**config.mk**
```make
export PLATFORM = asap7
export DESIGN_NAME = multicycle_ctrl
export DESIGN_NICKNAME = d
export VERILOG_FILES = /design/src/rtl/multicycle_ctrl.sv
export SDC_FILE = /design/constraint.sdc
export NUM_CORES = 1
export LEC_CHECK = 0
export BUFFER_PORTS_ARGS = -buffer_cell BUFx3_ASAP7_75t_R
export CORE_ASPECT_RATIO = 0.8
export CORE_MARGIN = 1
export CORE_UTILIZATION = 49
export CORNER = TC
export DETAILED_ROUTE_END_ITERATION = 8
export PLACE_DENSITY = 0.94
export SLEW_MARGIN = 20
export SYNTH_ARGS = -nofsm -noshare
export SYNTH_HDL_FRONTEND = slang
export SYNTH_SLANG_ARGS = --single-unit
```
**constraint.sdc**
```tcl
# times in ps, capacitances in fF
create_clock -name clk -period 770 [get_ports clk]
set_input_delay 154 -clock clk [delete_from_list [all_inputs] [get_ports clk]]
set_output_delay 154 -clock clk [all_outputs]
set_load 5 [all_outputs]
```
**src/rtl/multicycle_ctrl.sv**
```systemverilog
// Multicycle MIPS-style control FSM with a memory-wait timeout and an absorbing fault state.
// Optional performance counters are built only when MULTICYCLE_CTRL_PERF_EN is defined.
module multicycle_ctrl #(
  parameter int unsigned WAIT_MAX = 15
) (
  input  logic        clk,
  input  logic        reset,
  input  logic [5:0]  opcode,
  input  logic        zero,
  input  logic        mem_ready,
  output logic        pc_write,
  output logic        ir_write,
  output logic        iord,
  output logic        mem_read,
  output logic        mem_write,
  output logic        reg_write,
  output logic        reg_dst,
  output logic        mem_to_reg,
  output logic        alu_src_a,
  output logic [1:0]  alu_src_b,
  output logic [1:0]  alu_op,
  output logic [1:0]  pc_src,
  output logic [3:0]  state,
  output logic        fault,
  output logic [31:0] cycle_cnt,
  output logic [31:0] retire_cnt
);

  localparam int unsigned WaitW = (WAIT_MAX > 15) ? $clog2(WAIT_MAX + 1) : 4;
  localparam logic [WaitW-1:0] WaitMaxC = WaitW'(WAIT_MAX);

  localparam logic [5:0] OpRtype = 6'd0;
  localparam logic [5:0] OpLw    = 6'd35;
  localparam logic [5:0] OpSw    = 6'd43;
  localparam logic [5:0] OpBeq   = 6'd4;
  localparam logic [5:0] OpBne   = 6'd5;
  localparam logic [5:0] OpAddi  = 6'd8;
  localparam logic [5:0] OpJ     = 6'd2;

  typedef enum logic [3:0] {
    StFetch  = 4'd0,
    StDecode = 4'd1,
    StMemAdr = 4'd2,
    StMemRd  = 4'd3,
    StMemWb  = 4'd4,
    StMemWr  = 4'd5,
    StExec   = 4'd6,
    StAluWb  = 4'd7,
    StBranch = 4'd8,
    StAddiEx = 4'd9,
    StAddiWb = 4'd10,
    StJump   = 4'd11,
    StFault  = 4'd15
  } state_e;

  state_e           state_q, state_d;
  logic [WaitW-1:0] wait_q, wait_d;
  logic             timeout;

  always_ff @(posedge clk or posedge reset) begin
    if (reset) begin
      state_q <= StFetch;
      wait_q  <= '0;
    end else begin
      state_q <= state_d;
      wait_q  <= wait_d;
    end
  end

  // Only meaningful in the memory-wait states; completion (mem_ready) always wins.
  assign timeout = (WAIT_MAX != 0) && (wait_q == WaitMaxC) && !mem_ready;

  always_comb begin
    state_d = state_q;
    unique case (state_q)
      StFetch: begin
        if (mem_ready)    state_d = StDecode;
        else if (timeout) state_d = StFault;
      end
      StDecode: begin
        case (opcode)
          OpRtype:      state_d = StExec;
          OpLw, OpSw:   state_d = StMemAdr;
          OpBeq, OpBne: state_d = StBranch;
          OpAddi:       state_d = StAddiEx;
          OpJ:          state_d = StJump;
          default:      state_d = StFault;
        endcase
      end
      StMemAdr: state_d = (opcode == OpLw) ? StMemRd : StMemWr;
      StMemRd: begin
        if (mem_ready)    state_d = StMemWb;
        else if (timeout) state_d = StFault;
      end
      StMemWb: state_d = StFetch;
      StMemWr: begin
        if (mem_ready)    state_d = StFetch;
        else if (timeout) state_d = StFault;
      end
      StExec:   state_d = StAluWb;
      StAluWb:  state_d = StFetch;
      StBranch: state_d = StFetch;
      StAddiEx: state_d = StAddiWb;
      StAddiWb: state_d = StFetch;
      StJump:   state_d = StFetch;
      StFault:  state_d = StFault;
      default:  state_d = StFault;
    endcase
  end

  // Counter restarts whenever the state changes, so each wait state sees a fresh count.
  always_comb begin
    wait_d = wait_q;
    if (state_d != state_q) begin
      wait_d = '0;
    end else if (!mem_ready) begin
      wait_d = wait_q + WaitW'(1);
    end
  end

  always_comb begin
    pc_write   = 1'b0;
    ir_write   = 1'b0;
    iord       = 1'b0;
    mem_read   = 1'b0;
    mem_write  = 1'b0;
    reg_write  = 1'b0;
    reg_dst    = 1'b0;
    mem_to_reg = 1'b0;
    alu_src_a  = 1'b0;
    alu_src_b  = 2'b00;
    alu_op     = 2'b00;
    pc_src     = 2'b00;
    unique case (state_q)
      StFetch: begin
        mem_read  = 1'b1;
        alu_src_b = 2'b01;
        pc_write  = mem_ready;
        ir_write  = mem_ready;
      end
      StDecode: alu_src_b = 2'b11;
      StMemAdr: begin
        alu_src_a = 1'b1;
        alu_src_b = 2'b10;
      end
      StMemRd: begin
        mem_read = 1'b1;
        iord     = 1'b1;
      end
      StMemWb: begin
        reg_write  = 1'b1;
        mem_to_reg = 1'b1;
      end
      StMemWr: begin
        mem_write = 1'b1;
        iord      = 1'b1;
      end
      StExec: begin
        alu_src_a = 1'b1;
        alu_op    = 2'b10;
      end
      StAluWb: begin
        reg_write = 1'b1;
        reg_dst   = 1'b1;
      end
      StBranch: begin
        alu_src_a = 1'b1;
        alu_op    = 2'b01;
        pc_src    = 2'b01;
        pc_write  = ((opcode == OpBeq) && zero) || ((opcode == OpBne) && !zero);
      end
      StAddiEx: begin
        alu_src_a = 1'b1;
        alu_src_b = 2'b10;
      end
      StAddiWb: reg_write = 1'b1;
      StJump: begin
        pc_write = 1'b1;
        pc_src   = 2'b10;
      end
      default: ;
    endcase
    // The async reset already forces FETCH; the strobes must also be quiet while it is held.
    if (reset) begin
      pc_write = 1'b0;
      ir_write = 1'b0;
    end
  end

  always_comb begin
    assert (!(mem_read && mem_write));
  end

  assign state = state_q;
  assign fault = (state_q == StFault);

`ifdef MULTICYCLE_CTRL_PERF_EN
  logic [31:0] cycle_q, retire_q;
  logic        retire;

  assign retire = (state_q == StMemWb) || (state_q == StAluWb) || (state_q == StBranch) ||
                  (state_q == StAddiWb) || (state_q == StJump) ||
                  ((state_q == StMemWr) && mem_ready);

  always_ff @(posedge clk or posedge reset) begin
    if (reset) begin
      cycle_q  <= '0;
      retire_q <= '0;
    end else begin
      if (state_q != StFault) cycle_q <= cycle_q + 32'd1;
      if (retire)             retire_q <= retire_q + 32'd1;
    end
  end

  assign cycle_cnt  = cycle_q;
  assign retire_cnt = retire_q;
`else
  assign cycle_cnt  = '0;
  assign retire_cnt = '0;
`endif

endmodule

```
**asap7_excerpts/config.mk**
```make
# Some lines of asap7/config.mk
# The design's config.mk overrides what is set with ?=.
export DONT_USE_CELLS          = *x1p*_ASAP7* *xp*_ASAP7*
export DONT_USE_CELLS          += SDF* ICG*
export IO_PLACER_H             ?= M4
export IO_PLACER_V             ?= M5
export PLACE_DENSITY ?= 0.60
export MIN_ROUTING_LAYER       ?= M2
export MIN_CLK_ROUTING_LAYER   ?= M4
export MAX_ROUTING_LAYER       ?= M7
```
**asap7_excerpts/tech.lef**
```lef
# Some lines of asap7/lef/asap7_tech_1x_201209.lef
LAYER M1
  TYPE ROUTING ;
  DIRECTION VERTICAL ;
  PITCH 0.036 ;
  WIDTH 0.018 ;
END M1
LAYER M2
  TYPE ROUTING ;
  DIRECTION HORIZONTAL ;
  WIDTH 0.018 ;
  PITCH 0.045 0.036 ;
END M2
LAYER M3
  TYPE ROUTING ;
  DIRECTION VERTICAL ;
  PITCH 0.036 ;
  WIDTH 0.018 ;
END M3
LAYER M4
  TYPE ROUTING ;
  DIRECTION HORIZONTAL ;
  PITCH 0.048 ;
  WIDTH 0.024 ;
END M4
LAYER M5
  TYPE ROUTING ;
  DIRECTION VERTICAL ;
  PITCH 0.048 ;
  WIDTH 0.024 ;
END M5
LAYER M6
  TYPE ROUTING ;
  DIRECTION HORIZONTAL ;
  PITCH 0.064 ;
  WIDTH 0.032 ;
END M6
LAYER M7
  TYPE ROUTING ;
  DIRECTION VERTICAL ;
  PITCH 0.064 ;
  WIDTH 0.032 ;
  TYPE ROUTING ;
  DIRECTION VERTICAL ;
END M7
# Some lines of asap7/lef/asap7sc7p5t_28_R_1x_220121a.lef
SITE asap7sc7p5t
  CLASS CORE ;
  SIZE 0.054 BY 0.270 ;
END asap7sc7p5t
```
**asap7_excerpts/setRC.tcl**
```tcl
# Some lines of asap7/setRC.tcl
# kohm/um and fF/um, for estimates until the routed wires are extracted.
set_layer_rc -layer M2 -resistance 4.62311E-02 -capacitance 1.84542E-01
set_layer_rc -layer M3 -resistance 3.63251E-02 -capacitance 1.53955E-01
set_layer_rc -layer M4 -resistance 2.03083E-02 -capacitance 1.89434E-01
set_layer_rc -layer M5 -resistance 1.93005E-02 -capacitance 1.71593E-01
set_layer_rc -layer M6 -resistance 1.18619E-02 -capacitance 1.76146E-01
set_layer_rc -layer M7 -resistance 1.25311E-02 -capacitance 1.47030E-01
set_wire_rc -signal -resistance 3.23151E-02 -capacitance 1.73323E-01
set_wire_rc -clock -resistance 5.13971E-02 -capacitance 1.44549E-01
```
**asap7_excerpts/cells.lib**
```liberty
/* An excerpt, not the whole library; the values are those that the flow read. Cells: for some kinds
   of gate, the type with the most total area after synthesis (run 1). It also covers part of the
   worst setup path after layout (run 1). Delay tables are given for some arcs of that path, cut to
   the rows and columns near its slews and loads. Of an arc's conditions, only those that set its
   delay on the path are kept. Units and nominal conditions, the same in each file, are given once.
   Other cells, attributes and tables are omitted. */
/* asap7/lib/NLDM/asap7sc7p5t_AO_RVT_TT_nldm_211120.lib.gz */
library (asap7sc7p5t_AO_RVT_TT_nldm_211120) {
  delay_model : table_lookup;
  capacitive_load_unit (1,ff);
  leakage_power_unit : "1pW";
  time_unit : "1ps";
  voltage_unit : "1V";
  input_threshold_pct_fall : 50;
  input_threshold_pct_rise : 50;
  nom_temperature : 25;
  nom_voltage : 0.7;
  output_threshold_pct_fall : 50;
  output_threshold_pct_rise : 50;
  slew_lower_threshold_pct_fall : 10;
  slew_lower_threshold_pct_rise : 10;
  slew_upper_threshold_pct_fall : 90;
  slew_upper_threshold_pct_rise : 90;
  operating_conditions (PVT_0P7V_25C) {
    process : 1;
    temperature : 25;
    voltage : 0.7;
  }
  lu_table_template (delay_template_7x7_x1) {
    variable_1 : input_net_transition;
    variable_2 : total_output_net_capacitance;
  }
  cell (AO21x1_ASAP7_75t_R) {
    area : 0.08748;
    pin (Y) {
      direction : output;
      function : "(A1 * A2) + (B)";
      timing () {
        related_pin : "B";
        timing_sense : positive_unate;
        timing_type : combinational;
        when : "(!A1 * A2)";
        cell_rise (delay_template_7x7_x1) {
          index_1 ("10, 20");
          index_2 ("0.72, 1.44");
          values ( \
            "15.5146, 18.6053", \
            "18.483, 21.5831" \
          );
        }
      }
    }
    pin (A1) {
      direction : input;
      capacitance : 0.556025;
    }
    pin (A2) {
      direction : input;
      capacitance : 0.57002;
    }
    pin (B) {
      direction : input;
      capacitance : 0.570737;
    }
  }
}
/* asap7/lib/NLDM/asap7sc7p5t_INVBUF_RVT_TT_nldm_220122.lib.gz */
library (asap7sc7p5t_INVBUF_RVT_TT_nldm_211120) {
  lu_table_template (delay_template_7x7_x1) {
    variable_1 : input_net_transition;
    variable_2 : total_output_net_capacitance;
  }
  cell (BUFx2_ASAP7_75t_R) {
    area : 0.0729;
    leakage_power () {
      value : 136.426;
    }
    pin (Y) {
      direction : output;
      function : "A";
    }
    pin (A) {
      direction : input;
      capacitance : 0.534279;
    }
  }
  cell (BUFx3_ASAP7_75t_R) {
    area : 0.08748;
    pin (Y) {
      direction : output;
      function : "A";
      timing () {
        related_pin : "A";
        timing_sense : positive_unate;
        timing_type : combinational;
        cell_fall (delay_template_7x7_x1) {
          index_1 ("5, 10, 20");
          index_2 ("2.88, 5.76");
          values ( \
            "18.8667, 22.6254", \
            "20.5664, 24.3236", \
            "24.2364, 27.9728" \
          );
        }
      }
    }
    pin (A) {
      direction : input;
      capacitance : 0.62959;
    }
  }
}
/* asap7/lib/NLDM/asap7sc7p5t_OA_RVT_TT_nldm_211120.lib.gz */
library (asap7sc7p5t_OA_RVT_TT_nldm_211120) {
  lu_table_template (delay_template_7x7_x1) {
    variable_1 : input_net_transition;
    variable_2 : total_output_net_capacitance;
  }
  cell (OAI21x1_ASAP7_75t_R) {
    area : 0.11664;
    pin (Y) {
      direction : output;
      function : "(!A1 * !A2) + (!B)";
      timing () {
        related_pin : "B";
        timing_sense : negative_unate;
        timing_type : combinational;
        when : "(!A1 * A2)";
        cell_rise (delay_template_7x7_x1) {
          index_1 ("20, 40");
          index_2 ("0.72, 1.44");
          values ( \
            "10.0604, 12.2765", \
            "13.3827, 16.5399" \
          );
        }
      }
    }
    pin (A1) {
      direction : input;
      capacitance : 1.1124;
    }
    pin (A2) {
      direction : input;
      capacitance : 0.952497;
    }
    pin (B) {
      direction : input;
      capacitance : 1.25069;
    }
  }
}
/* asap7/lib/NLDM/asap7sc7p5t_SEQ_RVT_TT_nldm_220123.lib */
library (asap7sc7p5t_SEQ_RVT_TT_nldm_220123) {
  cell (DFFASRHQNx1_ASAP7_75t_R) {
    area : 0.37908;
    leakage_power () {
      value : 288.555;
    }
    pin (QN) {
      direction : output;
      function : "IQN";
    }
    pin (CLK) {
      direction : input;
      capacitance : 0.462899;
    }
    pin (D) {
      direction : input;
      capacitance : 0.561679;
    }
    pin (RESETN) {
      direction : input;
      capacitance : 0.73979;
    }
    pin (SETN) {
      direction : input;
      capacitance : 1.07945;
    }
    ff (IQN,IQNN) {
      clear : "!SETN";
      clocked_on : "CLK";
      next_state : "!D";
      preset : "!RESETN";
    }
  }
}
/* asap7/lib/NLDM/asap7sc7p5t_SIMPLE_RVT_TT_nldm_211120.lib.gz */
library (asap7sc7p5t_SIMPLE_RVT_TT_nldm_211120) {
  lu_table_template (delay_template_7x7_x1) {
    variable_1 : input_net_transition;
    variable_2 : total_output_net_capacitance;
  }
  cell (AND3x1_ASAP7_75t_R) {
    area : 0.08748;
    leakage_power () {
      value : 100.76;
    }
    pin (Y) {
      direction : output;
      function : "(A * B * C)";
      timing () {
        related_pin : "C";
        timing_sense : positive_unate;
        timing_type : combinational;
        cell_rise (delay_template_7x7_x1) {
          index_1 ("5, 10, 20, 40, 80");
          index_2 ("0.72, 1.44, 2.88");
          values ( \
            "23.3016, 27.0503, 33.5195", \
            "24.2844, 28.0267, 34.4878", \
            "26.0358, 29.7683, 36.2138", \
            "28.9377, 32.7618, 39.3041", \
            "33.3822, 37.2865, 43.9505" \
          );
        }
      }
    }
    pin (A) {
      direction : input;
      capacitance : 0.589755;
    }
    pin (B) {
      direction : input;
      capacitance : 0.553015;
    }
    pin (C) {
      direction : input;
      capacitance : 0.55229;
    }
  }
  cell (NAND2x1_ASAP7_75t_R) {
    area : 0.08748;
    leakage_power () {
      value : 91.2355;
    }
    pin (Y) {
      direction : output;
      function : "(!A) + (!B)";
    }
    pin (A) {
      direction : input;
      capacitance : 0.990183;
    }
    pin (B) {
      direction : input;
      capacitance : 0.990331;
    }
  }
  cell (OR2x2_ASAP7_75t_R) {
    area : 0.08748;
    pin (Y) {
      direction : output;
      function : "(A) + (B)";
      timing () {
        related_pin : "B";
        timing_sense : positive_unate;
        timing_type : combinational;
        cell_fall (delay_template_7x7_x1) {
          index_1 ("5, 10, 20, 40");
          index_2 ("1.44, 2.88");
          values ( \
            "22.7402, 26.1801", \
            "24.0987, 27.5225", \
            "27.3217, 30.7461", \
            "33.2661, 36.7419" \
          );
        }
      }
    }
    pin (A) {
      direction : input;
      capacitance : 0.506717;
    }
    pin (B) {
      direction : input;
      capacitance : 0.520764;
    }
  }
  cell (OR3x1_ASAP7_75t_R) {
    area : 0.08748;
    leakage_power () {
      value : 98.7865;
    }
    pin (Y) {
      direction : output;
      function : "(A) + (B) + (C)";
      timing () {
        related_pin : "C";
        timing_sense : positive_unate;
        timing_type : combinational;
        cell_fall (delay_template_7x7_x1) {
          index_1 ("5, 10, 20, 40");
          index_2 ("0.72, 1.44");
          values ( \
            "27.9606, 31.5357", \
            "29.074, 32.6708", \
            "31.1625, 34.7543", \
            "34.8504, 38.4776" \
          );
        }
      }
    }
    pin (A) {
      direction : input;
      capacitance : 0.591509;
    }
    pin (B) {
      direction : input;
      capacitance : 0.553062;
    }
    pin (C) {
      direction : input;
      capacitance : 0.553348;
    }
  }
}
```
# == After elaboration in Yosys (flattened, before gate mapping) ==
# Cells that the tools add are included.
# op_classes
muxes,23
n_reduce_logical,16
n_div,0
n_addsub,1
order_cmp,0
multipliers,0
bitwise,0
shift,0
n_eq_ne,21
# op_table
operator,n
4-bit one-hot mux with 8 select lines,1
"4-bit == test, second input constant",6
4-bit two-way mux,6
4-bit one-hot mux with 5 select lines,1
"4-bit by 3-bit == test with 1-bit output, second input constant",4
"6-bit by 3-bit == test with 1-bit output, second input constant",2
"6-bit == test, second input constant",2
1-bit two-way mux,10
2-bit OR reduction,5
"4-bit by 2-bit == test with 1-bit output, second input constant",2
2-bit one-hot mux with 2 select lines,2
"6-bit by 2-bit == test with 1-bit output, second input constant",1
"6-bit by 4-bit == test with 1-bit output, second input constant",1
6-bit logical NOT,1
2-bit one-hot mux with 3 select lines,1
5-bit OR reduction,1
"4-bit by 1-bit adder with 4-bit output, second input constant",1
"4-bit by 1-bit == test with 1-bit output, second input constant",1
4-bit logical NOT,1
4-bit != test,1
4-bit OR reduction,1
1-bit logical AND,3
3-bit two-way mux,1
1-bit one-hot mux with 3 select lines,1
other kinds (4),5
# word_totals
register_bits,8
wordCells,63
latch_bits,0
mem_bits_ro,0
mem_bits_rw,0
inputBits,10
mem_count,0

# == Logic depth before layout (Yosys ltp) ==
# Gate-level depths: netlist (run 1).
# logic_depth
depth_word,7
depth_mapped,8
mapped_depth_nobuf,7

# == Worst setup path after synthesis (run 1) ==
# Ideal clock, no wire load.
# synth_timing
path_kind,input to output
startpoint,input opcode[1]
endpoint,output pc_write
cell_stages,7
arrival_ps,341.2
path_slack_ps,274.8
path_buffers,0
path_cell_list,OR3x1 -> OR2x2 -> OR4x1 -> OAI21x1 -> AND3x1 -> AO21x1 -> AND3x1
# synth_via
elab_chain_len,5
word_cells_on_any_way,7
cone_classes,eq/ne (2); mux (2); reduce/logical (3)
# synth_rtl
element,line,source
start: declaration,8,"input logic [5:0] opcode,"
6-bit by 3-bit == test with 1-bit output,170,pc_write = ((opcode == OpBeq) && zero) || ((opcode == OpBne) && !zero);
1-bit logical AND,170,
1-bit logical OR (*),170,
1-bit one-hot mux with 3 select lines (*),134,unique case (state_q)
1-bit two-way mux (*),184,if (reset) begin
end: declaration,11,"output logic pc_write,"
# Mark *: on every way between the ends. The rest lies on a longest branch, timed or not.

# == Worst setup path after layout (run 1) ==
# Ends and elaborated chain as after synthesis.

# == The excerpt's cells in the synthesized netlist (run 1) ==
# synth_cell_usage
cell_type,n,total_area_um2
BUFx2,71,5.176
DFFASRHQNx1,8,3.033
AND3x1,15,1.312
NAND2x1,10,0.875
OR3x1,9,0.787
AO21x1,8,0.700
OR2x2,3,0.262
OAI21x1,2,0.233
other types (25),66,6.678
total,192,19.056

# == Slew, load and delay along the final worst setup path (run 1) ==
# Extracted parasitics: loads include the wires, and delays are computed at the effective capacitance, not at the whole load.
# layout_launch
path_kind,input to output
port_arrival_ps,154.0
# layout_arcs
cell_type,arc,edges,wire_delay_in_ps,input_slew_ps,load_cap_fF,arc_delay_ps
BUFx3,A->Y,fall->fall,0.0,0.1,4.23,18.9
OR3x1,C->Y,fall->fall,0.1,14.7,1.34,33.1
OR2x2,B->Y,fall->fall,0.1,16.3,1.29,25.7
OR4x1,C->Y,fall->fall,0.1,10.5,1.72,42.4
OAI21x1,B->Y,fall->rise,0.2,23.1,0.65,10.3
AND3x1,C->Y,rise->rise,0.0,24.9,0.61,26.2
AO21x1,B->Y,rise->rise,0.0,14.2,0.64,16.4
AND3x1,C->Y,rise->rise,0.0,11.3,0.75,24.7
BUFx3,A->Y,rise->rise,0.1,16.1,5.20,24.6
# layout_path_end
arrival_ps,377.7
required_ps,616.0
path_slack_ps,238.3

==> summary.md, run 1 <==
| Metric | Value |
|---|---|
| Initial core utilization | `51.1%` |
| Area of the multi-input gates | `10.0 um^2` |
| Vias in the first global route | `1422` |
| Setup bufs post-CTS | `0` |
| Die area | `68.0 um^2` |
| H-tree depth | `1` |
| Die height | `7.58 um` |
| DRC errors left | `0` |
| Clock Tree Buf Depth | `2` |
| Worst Hold Path EP | `wait_q[2]` |
| Synth Register Bits | `8` |
| WL final | `383 um` |
| Post-route setup TNS | `0 ps` |
| Worst-margin pin slew | `159 ps` |
| Maximum VDD drop | `1.50 mV` |
| MaxCap Viol Count | `0` |
| Worst R2R End | `wait_q[1]` |
| WL/cell | `1.46 um` |
| FF-to-FF path depth | `7` |
| Final Skew | `2.33 ps` |
| CTS Buf Count | `3` |
| # fillers | `241` |
| Worst skew pair latency | `37 ps` |
| DP HPWL | `325 um` |
| Cell internal pwr | `0.0751 mW` |
| Pre-Repair DR Iteration Count | `3` |
| CTS tree | `built` |
| Final Non-Filler Cells | `262` |
| Final setup fails | `0` |
| DR vias/cell | `5.89` |
| # clock sinks | `8` |
| Top cells by area, synth | `BUFx2 (27%), DFFASRHQNx1 (16%), AND3x1 (6.9%)` |
| Delay of the slowest cell on the worst path | `42 ps` |
| Rel. slew slack | `50.4%` |
| Highest clock rate | `1880 MHz` |
| Synth Flop Type | `DFFASRHQNx1` |
| P&R area growth vs syn | `8.72%` |
| Cts hold-fix bufs | `0` |
| Vias post-DR | `1542` |
| Placed Cells | `259` |
| Share of cells above drive strength 1 | `26.1%` |
| Fraction of registers with async set/reset | `100%` |
| Worst r2r src | `state[1]` |
| FF/Latch Area | `3.03 um^2` |
| Num rows | `20` |
| Mapped Cells | `192` |
| Commonest cells post-synth | `BUFx2 (71), AND3x1 (15), INVx1 (12), NAND2x1 (10), OR3x1 (9)` |
| Crit path cell chain | `BUFx3, OR3x1, OR2x2, OR4x1, OAI21x1, AND3x1, AO21x1, AND3x1, BUFx3` |
| Worst hold path cell count | `2` |
| Final hold vios | `0` |
| Arrival @ worst endpoint | `378 ps` |
| Worst Path Buf+Inv | `2` |
| Share of the synthesized area in the top cell type | `27.2%` |
| Combinational share of power | `77.7%` |
| Largest net degree at the start of global routing | `20` |
| Synth Warn # | `1` |
| Power Density | `8170 nW/um^2` |
| Final cycle utilization of the critical path | `69.0%` |
| Boundary Pins | `94` |
| Worst path slowest cell | `OR4x1` |
| Fin nets | `234` |
| Total grt overflow | `0` |
| Switching Fraction | `55.6%` |
| Clock root buffer | `BUFx2` |
| Endpoint class of the critical path | `output port` |
| R2r setup slk | `346 ps` |
| Avg Inst Size Synth | `0.0993 um^2` |
| Net Switching | `0.0941 mW` |
| Clock slew at the register clock pins of the worst setup and hold paths | `13 ps` |
| Clk pwr share | `4.6%` |
| Required @ worst endpoint | `616 ps` |
| Yosys cell types | `33` |
| Worst hold path startpoint | `wait_q[2]` |
| Diode count | `0` |
| Final weighted congestion of routability-driven global placement | `0.498` |
| Top-count cell post-synth | `BUFx2` |
| Family with the most delay on the worst path | `simple AND/OR/NAND/NOR gates` |
| Final slew viol count | `0` |
| Clock period minus final worst setup slack | `532 ps` |
| Port Buf Inserts | `29` |
| First-pass GRT wire length | `594 um` |
| LEAKAGE | `14.6 nW` |
| RSZ-0062 raised after global routing | `no` |
| Post-CTS sizing | `0` |
| Width of the chip | `8.97 um` |
| Sequential group share of total power | `17.7%` |
| Largest area contributor in the netlist | `BUFx2` |
| Starting DRT DRC Count | `47` |
| Post-synthesis sequential area ratio | `15.9%` |
| Hold WC Path Type | `flip-flop to flip-flop` |
| Startpoint Class | `input pin` |
| Overall Global Routing Usage | `6.52%` |
| Outcome | `finished, final reports clean` |
| Crit-path max FO | `6` |
| Crit path kind | `input pin to output port` |
| Total core area | `37.3 um^2` |
| Post-Syn Area | `19.1 um^2` |
| Antenna viol nets, final | `0` |
layout make-up:
| class | count | share of cell area (%) |
|---|---|---|
| well taps | 40 | 5.63 |
| multi-input cells | 97 | 48.4 |
| repair buffers | 29 | 12.2 |
| flip-flops and latches | 8 | 14.6 |
| tie cells | 72 | 15.2 |
| inverters | 13 | 2.81 |
| clock buffers | 3 | 1.06 |
worst min-delay path, stage by stage, from the launching register on:
cell         delay, ps
DFFASRHQNx1         62
NAND2x1             11
AND5x1              24
per-stage QoR:
stage               power (mW)  instance area, um^2  hold WS [ps]  util [%]  setup slack, ps
detailed placement       0.161                 20.5          84.7      54.9              238
CTS                      0.169                 20.7          84.2      55.5              238
finish                   0.169                 20.7          83.5      55.5              238
global route             0.175                 20.7          86.4      55.5              233
global placement         0.160                 20.5          83.7      54.9              240
floorplan                0.145                 22.1          79.2         -              275
flip-flops by register name, indices dropped and copies added, names as in the netlist:
| name | flops |
|---|---|
| wait_q | 4 |
| state | 4 |
power groups by stage:
stage	clock [mW]	sequential (mW)	combinational, mW
floorplan	0	0.0184	0.126
global placement	0	0.0299	0.130
finish	0.00774	0.0299	0.132
detailed placement	0	0.0299	0.131
CTS	0.00786	0.0297	0.131
global route	0.00839	0.0306	0.136
worst max path at each step:
stage,start,endpoint,slack (ps),cells after the start
after floorplan,opcode[1],pc_write,275,7
after global placement,opcode[1],pc_write,240,9
after detailed placement,opcode[1],pc_write,238,9
after CTS,opcode[1],pc_write,238,9
after global routing,opcode[1],pc_write,233,9
final,opcode[1],pc_write,238,9
kinds of logic after synthesis:
group	share of synthesized area [%]
other	0.459
AO/OA/AOI/OAI	16.1
XOR/XNOR	5.20
buffers and inverters	31.0
flip-flops	15.9
AND/OR/NAND/NOR	31.4
cell usage in the layout, fill, tap and decap left out, types with 2 or more instances in the layout:
master	synthesis	final
AND2x2	5	5
AND3x1	15	15
AND4x1	6	6
AND5x1	3	3
AO21x1	8	8
AOI21x1	2	2
BUFx2	71	3
BUFx3	0	29
DFFASRHQNx1	8	8
INVx1	12	12
NAND2x1	10	10
NOR2x1	4	4
OA211x2	2	2
OA21x2	7	7
OAI21x1	2	2
OR2x2	3	3
OR3x1	9	9
OR4x1	6	6
TIEHIx1	1	8
TIELOx1	1	64
XNOR2x1	2	2
XOR2x2	3	3
layer usage:
layer	wire length, um	vias to the layer above	global-route usage (%)
M3	163	175	11.3
M1	-	572	-
M6	0	0	0
M5	43	0	5.30
M7	0	-	0
M4	60	59	3.40
M2	116	736	12.7
Note: power is estimated with default switching activity, not from simulation.
==> inputs of run 2 (changes only) <==
Settings changed: CORE_UTILIZATION 49 to 45, PLACE_DENSITY 0.94 to 0.88.
Clock period 770 ps to 500 ps, I/O delays scaled along.
==> summary.md, run 2 (synthesis gave the netlist of run 1 again) <==
| Metric | Value |
|---|---|
| Outcome | `finished, final reports clean` |
| Clock root buffer | `BUFx2` |
| H-tree depth | `1 (unchanged)` |
| Final weighted congestion of routability-driven global placement | `0.499 (+0.20%)` |
| FF-to-FF path depth | `7 (unchanged)` |
| Worst R2R End | `wait_q[2]` |
| Worst Path Buf+Inv | `2 (unchanged)` |
| First-pass GRT wire length | `630 um (+6.1%)` |
| CP startpoint | `opcode[1]` |
| Highest clock rate | `2370 MHz` |
| Crit path cell chain | `BUFx3, OR3x1, OR2x2, OR4x1, OAI21x1, AND3x1, AO21x1, AND3x1, BUFx3` |
| Starting DRT DRC Count | `13 (-72%)` |
| Fin nets | `236 (+0.85%)` |
| Area of the multi-input gates | `10.0 um^2 (unchanged)` |
| R2r setup slk | `123 ps (-223 ps)` |
| CTS tree | `built` |
| Worst r2r src | `state[0]` |
| Final setup fails | `0 (unchanged)` |
| Diode count | `0 (unchanged)` |
| Boundary Pins | `94 (unchanged)` |
| Endpoint class of the critical path | `output port` |
| Required @ worst endpoint | `400 ps (-216 ps)` |
| WL final | `392 um (+2.3%)` |
| DR vias/cell | `5.78 (-1.8%)` |
| Clock Tree Buf Depth | `2 (unchanged)` |
| # clock sinks | `8 (unchanged)` |
| WL/cell | `1.47 um (+0.81%)` |
| MaxCap Viol Count | `0 (unchanged)` |
| Critical Path Sink | `pc_write` |
| Cts hold-fix bufs | `0 (unchanged)` |
| Clock period minus final worst setup slack | `422 ps` |
| P&R area growth vs syn | `9.95%` |
| Clock slew at the register clock pins of the worst setup and hold paths | `15 ps (about the same)` |
| Worst-margin pin slew | `133 ps (-25.5 ps)` |
| Crit path kind | `input pin to output port` |
| Wire length on M4 | `57 um (-5.0%)` |
| # fillers | `252 (+4.6%)` |
| Maximum VDD drop | `2.32 mV (+55%)` |
| Final slew viol count | `0 (unchanged)` |
| Startpoint Class | `input pin` |
| FF/Latch Area | `3.03 um^2 (unchanged)` |
| Family with the most delay on the worst path | `simple AND/OR/NAND/NOR gates` |
| Worst skew pair latency | `37 ps (about the same)` |
| LEAKAGE | `14.9 nW (+1.6%)` |
| Final Skew | `2.18 ps (-0.144 ps)` |
| Worst path slowest cell | `OR4x1` |
| Hold WC Path Type | `input pin to async pin` |
| Share of cells above drive strength 1 | `26.8% (+0.66 points)` |
| DP Area | `20.7 um^2 (+1.1%)` |
| Crit-path max FO | `6 (unchanged)` |
| Post-CTS sizing | `0 (unchanged)` |
| Vias post-DR | `1538 (-0.26%)` |
| Arrival @ worst endpoint | `322 ps (-56 ps)` |
| Most common cell after layout, fill and taps aside | `TIELOx1` |
| WL M3 | `154 um (-5.5%)` |
| Final Cell Area | `21.0 um^2 (+1.1%)` |
| Power Density | `12600 nW/um^2 (+55%)` |
| Setup bufs post-CTS | `0 (unchanged)` |
| M2 wire length | `136 um (+17%)` |
| Vias in the first global route | `1445 (+1.6%)` |
| Num rows | `21 (+5.0%)` |
| Die height | `7.82 um (+3.2%)` |
| Port Buf Inserts | `29 (unchanged)` |
| Largest net degree at the start of global routing | `15 (-25%)` |
| Pre-Repair DR Iteration Count | `2 (-1)` |
| Width of the chip | `9.28 um (+3.4%)` |
| Total grt overflow | `0 (unchanged)` |
| Antenna viol nets, final | `0 (unchanged)` |
| Final hold vios | `0 (unchanged)` |
| Most frequent cells in the layout | `TIELOx1 (64), BUFx3 (31), AND3x1 (15)` |
| RSZ-0062 raised after global routing | `no` |
| Final cycle utilization of the critical path | `84.4%` |
| DRC errors left | `0 (unchanged)` |
| Delay of the slowest cell on the worst path | `42 ps (about the same)` |
| Die area | `72.5 um^2 (+6.7%)` |
| Post-route setup TNS | `0 ps (unchanged)` |
| DP HPWL | `333 um (+2.4%)` |
| Rel. slew slack | `58.4% (+8.0 points)` |
| Total core area | `41.0 um^2 (+9.9%)` |
| CTS Buf Count | `3 (unchanged)` |
| Initial core utilization | `46.4% (-4.6 points)` |
| Levels on crit path | `9 (unchanged)` |
| Overall Global Routing Usage | `6.46% (-0.061 points)` |
==> run 2: layer usage <==
layer	global-route usage, %	up-vias	share of wire [%]
M1	-	576	-
M2	14.9	736	35
M3	10.3	173	39
M4	2.56	53	15
M5	4.44	0	11
M6	0	0	0
M7	0	-	0
==> run 2: layout make-up <==
type	instances	share of cell area [%]
clock buffer	3	1.04
inverter	13	2.78
multi-input combinational	97	47.9
sequential	8	14.5
tap	42	5.85
tie	72	15.0
timing repair buffer	31	12.9
==> run 2: metrics by stage <==
stage / setup slack [ps] / util [%] / power [mW] / hold slack [ps] / cells
final: 78.0 / 51.1 / 0.264 / 75.8 / 266
after CTS: 77.9 / 51.1 / 0.263 / 76.6 / 266
after detailed placement: 78.3 / 50.5 / 0.252 / 84.2 / 263
after global routing: 71.7 / 51.1 / 0.274 / 78.1 / 266
after floorplan: 113 / - / 0.223 / 79.2 / 262
after global placement: 78.9 / 50.5 / 0.250 / 83.8 / 263
==> run 2: worst min-delay path by stage <==
stage / slack [ps] / endpoint / depth (start not counted) / start
global placement: 84 / wait_q[2] / 2 / wait_q[2]
detailed placement: 84 / wait_q[1] / 2 / wait_q[1]
finish: 76 / state[2] / 2 / reset
floorplan: 79 / wait_q[1] / 2 / wait_q[1]
CTS: 77 / state[2] / 2 / reset
global route: 78 / state[2] / 2 / reset
==> run 2: report_power, final <==
group,total (mW),switching (mW),internal (mW)
logic,0.211,0.122,0.0890
registers,0.0416,0.0189,0.0226
clock network,0.0118,0.00571,0.00611
total,0.264,0.147,0.118
==> inputs of run 3 (changes only) <==
Clock period 500 ps to 421 ps, I/O delays scaled along.
==> summary.md, run 3 (synthesis gave the netlist of run 1 again) <==
| Metric | Value |
|---|---|
| Outcome | `finished, final reports clean` |
| Required @ worst endpoint | `337 ps (-63 ps)` |
| Overall Power | `0.318 mW (+20%)` |
| Num rows | `21 (unchanged)` |
| Startpoint Class | `input pin` |
| Clock slew at the register clock pins of the worst setup and hold paths | `15 ps (about the same)` |
| Overall Global Routing Usage | `6.22% (-0.24 points)` |
| Cts hold-fix bufs | `0 (unchanged)` |
| WL final | `386 um (-1.5%)` |
| Hold WC Path Type | `input pin to async pin` |
| WL M3 | `146 um (-5.2%)` |
| Fin nets | `239 (+1.3%)` |
| R2r setup slk | `87 ps (-36 ps)` |
| Crit path kind | `input pin to output port` |
| WL/cell | `1.43 um (-2.6%)` |
| Post-CTS sizing | `0 (unchanged)` |
| Worst-margin pin slew | `111 ps (-22.5 ps)` |
| FF-to-FF path depth | `6 (-1)` |
| Die area | `72.5 um^2 (unchanged)` |
| Worst slack at placement | `30.8 ps (-47.5 ps)` |
| Switching Fraction | `54.7% (-0.77 points)` |
| Clk pwr share | `4.6% (about the same)` |
| RSZ-0062 raised after global routing | `no` |
| Pre-Repair DR Iteration Count | `4 (+2)` |
| Final hold vios | `0 (unchanged)` |
| DP Area | `21.0 um^2 (+1.3%)` |
| Worst R2R End | `wait_q[1]` |
| Share of cells above drive strength 1 | `27.8% (+0.97 points)` |
| Total core area | `41.0 um^2 (unchanged)` |
| P&R area growth vs syn | `11.3%` |
| H-tree depth | `1 (unchanged)` |
| Net Switching | `0.174 mW (+19%)` |
| Highest clock rate | `2560 MHz` |
| Width of the chip | `9.28 um (unchanged)` |
| DR vias/cell | `5.87 (+1.5%)` |
| Largest net degree at the start of global routing | `19 (+4)` |
| Worst path slowest cell | `OR4x1` |
| Wire length on M4 | `66 um (+16%)` |
| Clock root buffer | `BUFx2` |
| Die height | `7.82 um (unchanged)` |
| Endpoint class of the critical path | `output port` |
| Starting DRT DRC Count | `26 (+13)` |
| Power Density | `15000 nW/um^2 (+19%)` |
| Worst skew pair latency | `38 ps (about the same)` |
| Total grt overflow | `0 (unchanged)` |
| Initial core utilization | `46.4% (unchanged)` |
| Final slew viol count | `0 (unchanged)` |
| Final Non-Filler Cells | `269 (+1.1%)` |
| Boundary Pins | `94 (unchanged)` |
| Diode count | `0 (unchanged)` |
| Family with the most delay on the worst path | `simple AND/OR/NAND/NOR gates` |
| Final setup fails | `0 (unchanged)` |
| Delay of the slowest cell on the worst path | `42 ps (about the same)` |
| Final Skew | `2.04 ps (-0.145 ps)` |
| Final weighted congestion of routability-driven global placement | `0.508 (+1.7%)` |
| Placed Cells | `266 (+1.1%)` |
| LEAKAGE | `15.2 nW (+2.3%)` |
| Crit path cell chain | `BUFx3, OR3x1, OR2x2, OR4x1, OAI21x1, AND3x1, AO21x1, AND3x1, BUFx3` |
| Clock period minus final worst setup slack | `390 ps` |
| Worst r2r src | `state[3]` |
| Layout Utilization | `51.7% (+0.64 points)` |
| DP HPWL | `332 um (-0.21%)` |
| Crit-path max FO | `6 (unchanged)` |
| M2 wire length | `123 um (-9.6%)` |
| Most common cell after layout, fill and taps aside | `TIELOx1` |
| Final Worst Setup Slack | `31.1 ps (-46.9 ps)` |
| CTS tree | `built` |
| Rel. slew slack | `65.4% (+7.0 points)` |
| Arrival @ worst endpoint | `306 ps (-16 ps)` |
| Clock Tree Buf Depth | `2 (unchanged)` |
| Vias in the first global route | `1433 (-0.83%)` |
| MaxCap Viol Count | `0 (unchanged)` |
| # clock sinks | `8 (unchanged)` |
| Antenna viol nets, final | `0 (unchanged)` |
| Post-route setup TNS | `0 ps (unchanged)` |
| Port Buf Inserts | `29 (unchanged)` |
| Final cycle utilization of the critical path | `92.6%` |
| Final Cell Area | `21.2 um^2 (+1.3%)` |
| Combinational share of power | `83.0% (+3.2 points)` |
| Maximum VDD drop | `3.41 mV (+47%)` |
| CTS Buf Count | `3 (unchanged)` |
| WHS | `59.1 ps (-16.7 ps)` |
| Worst Path Buf+Inv | `2 (unchanged)` |
| First-pass GRT wire length | `610 um (-3.2%)` |
| # fillers | `256 (+1.6%)` |
| Vias post-DR | `1578 (+2.6%)` |
| Most frequent cells in the layout | `TIELOx1 (64), BUFx3 (34), AND3x1 (15)` |
| DRC errors left | `0 (unchanged)` |
| Setup bufs post-CTS | `0 (unchanged)` |
| Cell internal pwr | `0.144 mW (+22%)` |
| Sequential group share of total power | `12.4% (-3.3 points)` |
## run 3: per-layer routing
metal / vias up / track usage, % / part of all wire, %
M1: 584 / - / -
M2: 746 / 13.8 / 32
M3: 187 / 9.59 / 38
M4: 61 / 3.17 / 17
M5: 0 / 4.69 / 13
M6: 0 / 0 / 0
M7: - / 0 / 0
## run 3: power by group through the flow
stage               Clock (mW)  Combinational, mW  Sequential, mW
global placement             0              0.262          0.0398
detailed placement           0              0.263          0.0399
global route            0.0155              0.274          0.0403
CTS                     0.0146              0.264          0.0395
finish                  0.0147              0.264          0.0394
floorplan                    0              0.231          0.0337
## run 3: cell type report
cell class              count  area, um^2  area share [%]
inverters                  13       0.583            2.75
clock buffers               3       0.219            1.03
tie cells                  72        3.15            14.8
multi-input cells          97        10.0            47.3
repair buffers             34        2.97            14.0
well taps                  42        1.22            5.77
flip-flops and latches      8        3.03            14.3
## run 3: how the worst max path moves through the flow
| stage | cells past startpoint | slack (ps) | endpoint | from |
|---|---|---|---|---|
| 6_report | 9 | 31 | pc_write | opcode[1] |
| 2_1_floorplan | 7 | 65 | pc_write | opcode[1] |
| 4_1_cts | 9 | 31 | pc_write | opcode[1] |
| 3_5_place_dp | 9 | 31 | pc_write | opcode[1] |
| 5_1_grt | 6 | 22 | pc_write | state[3] |
| 3_3_place_gp | 9 | 32 | pc_write | opcode[1] |
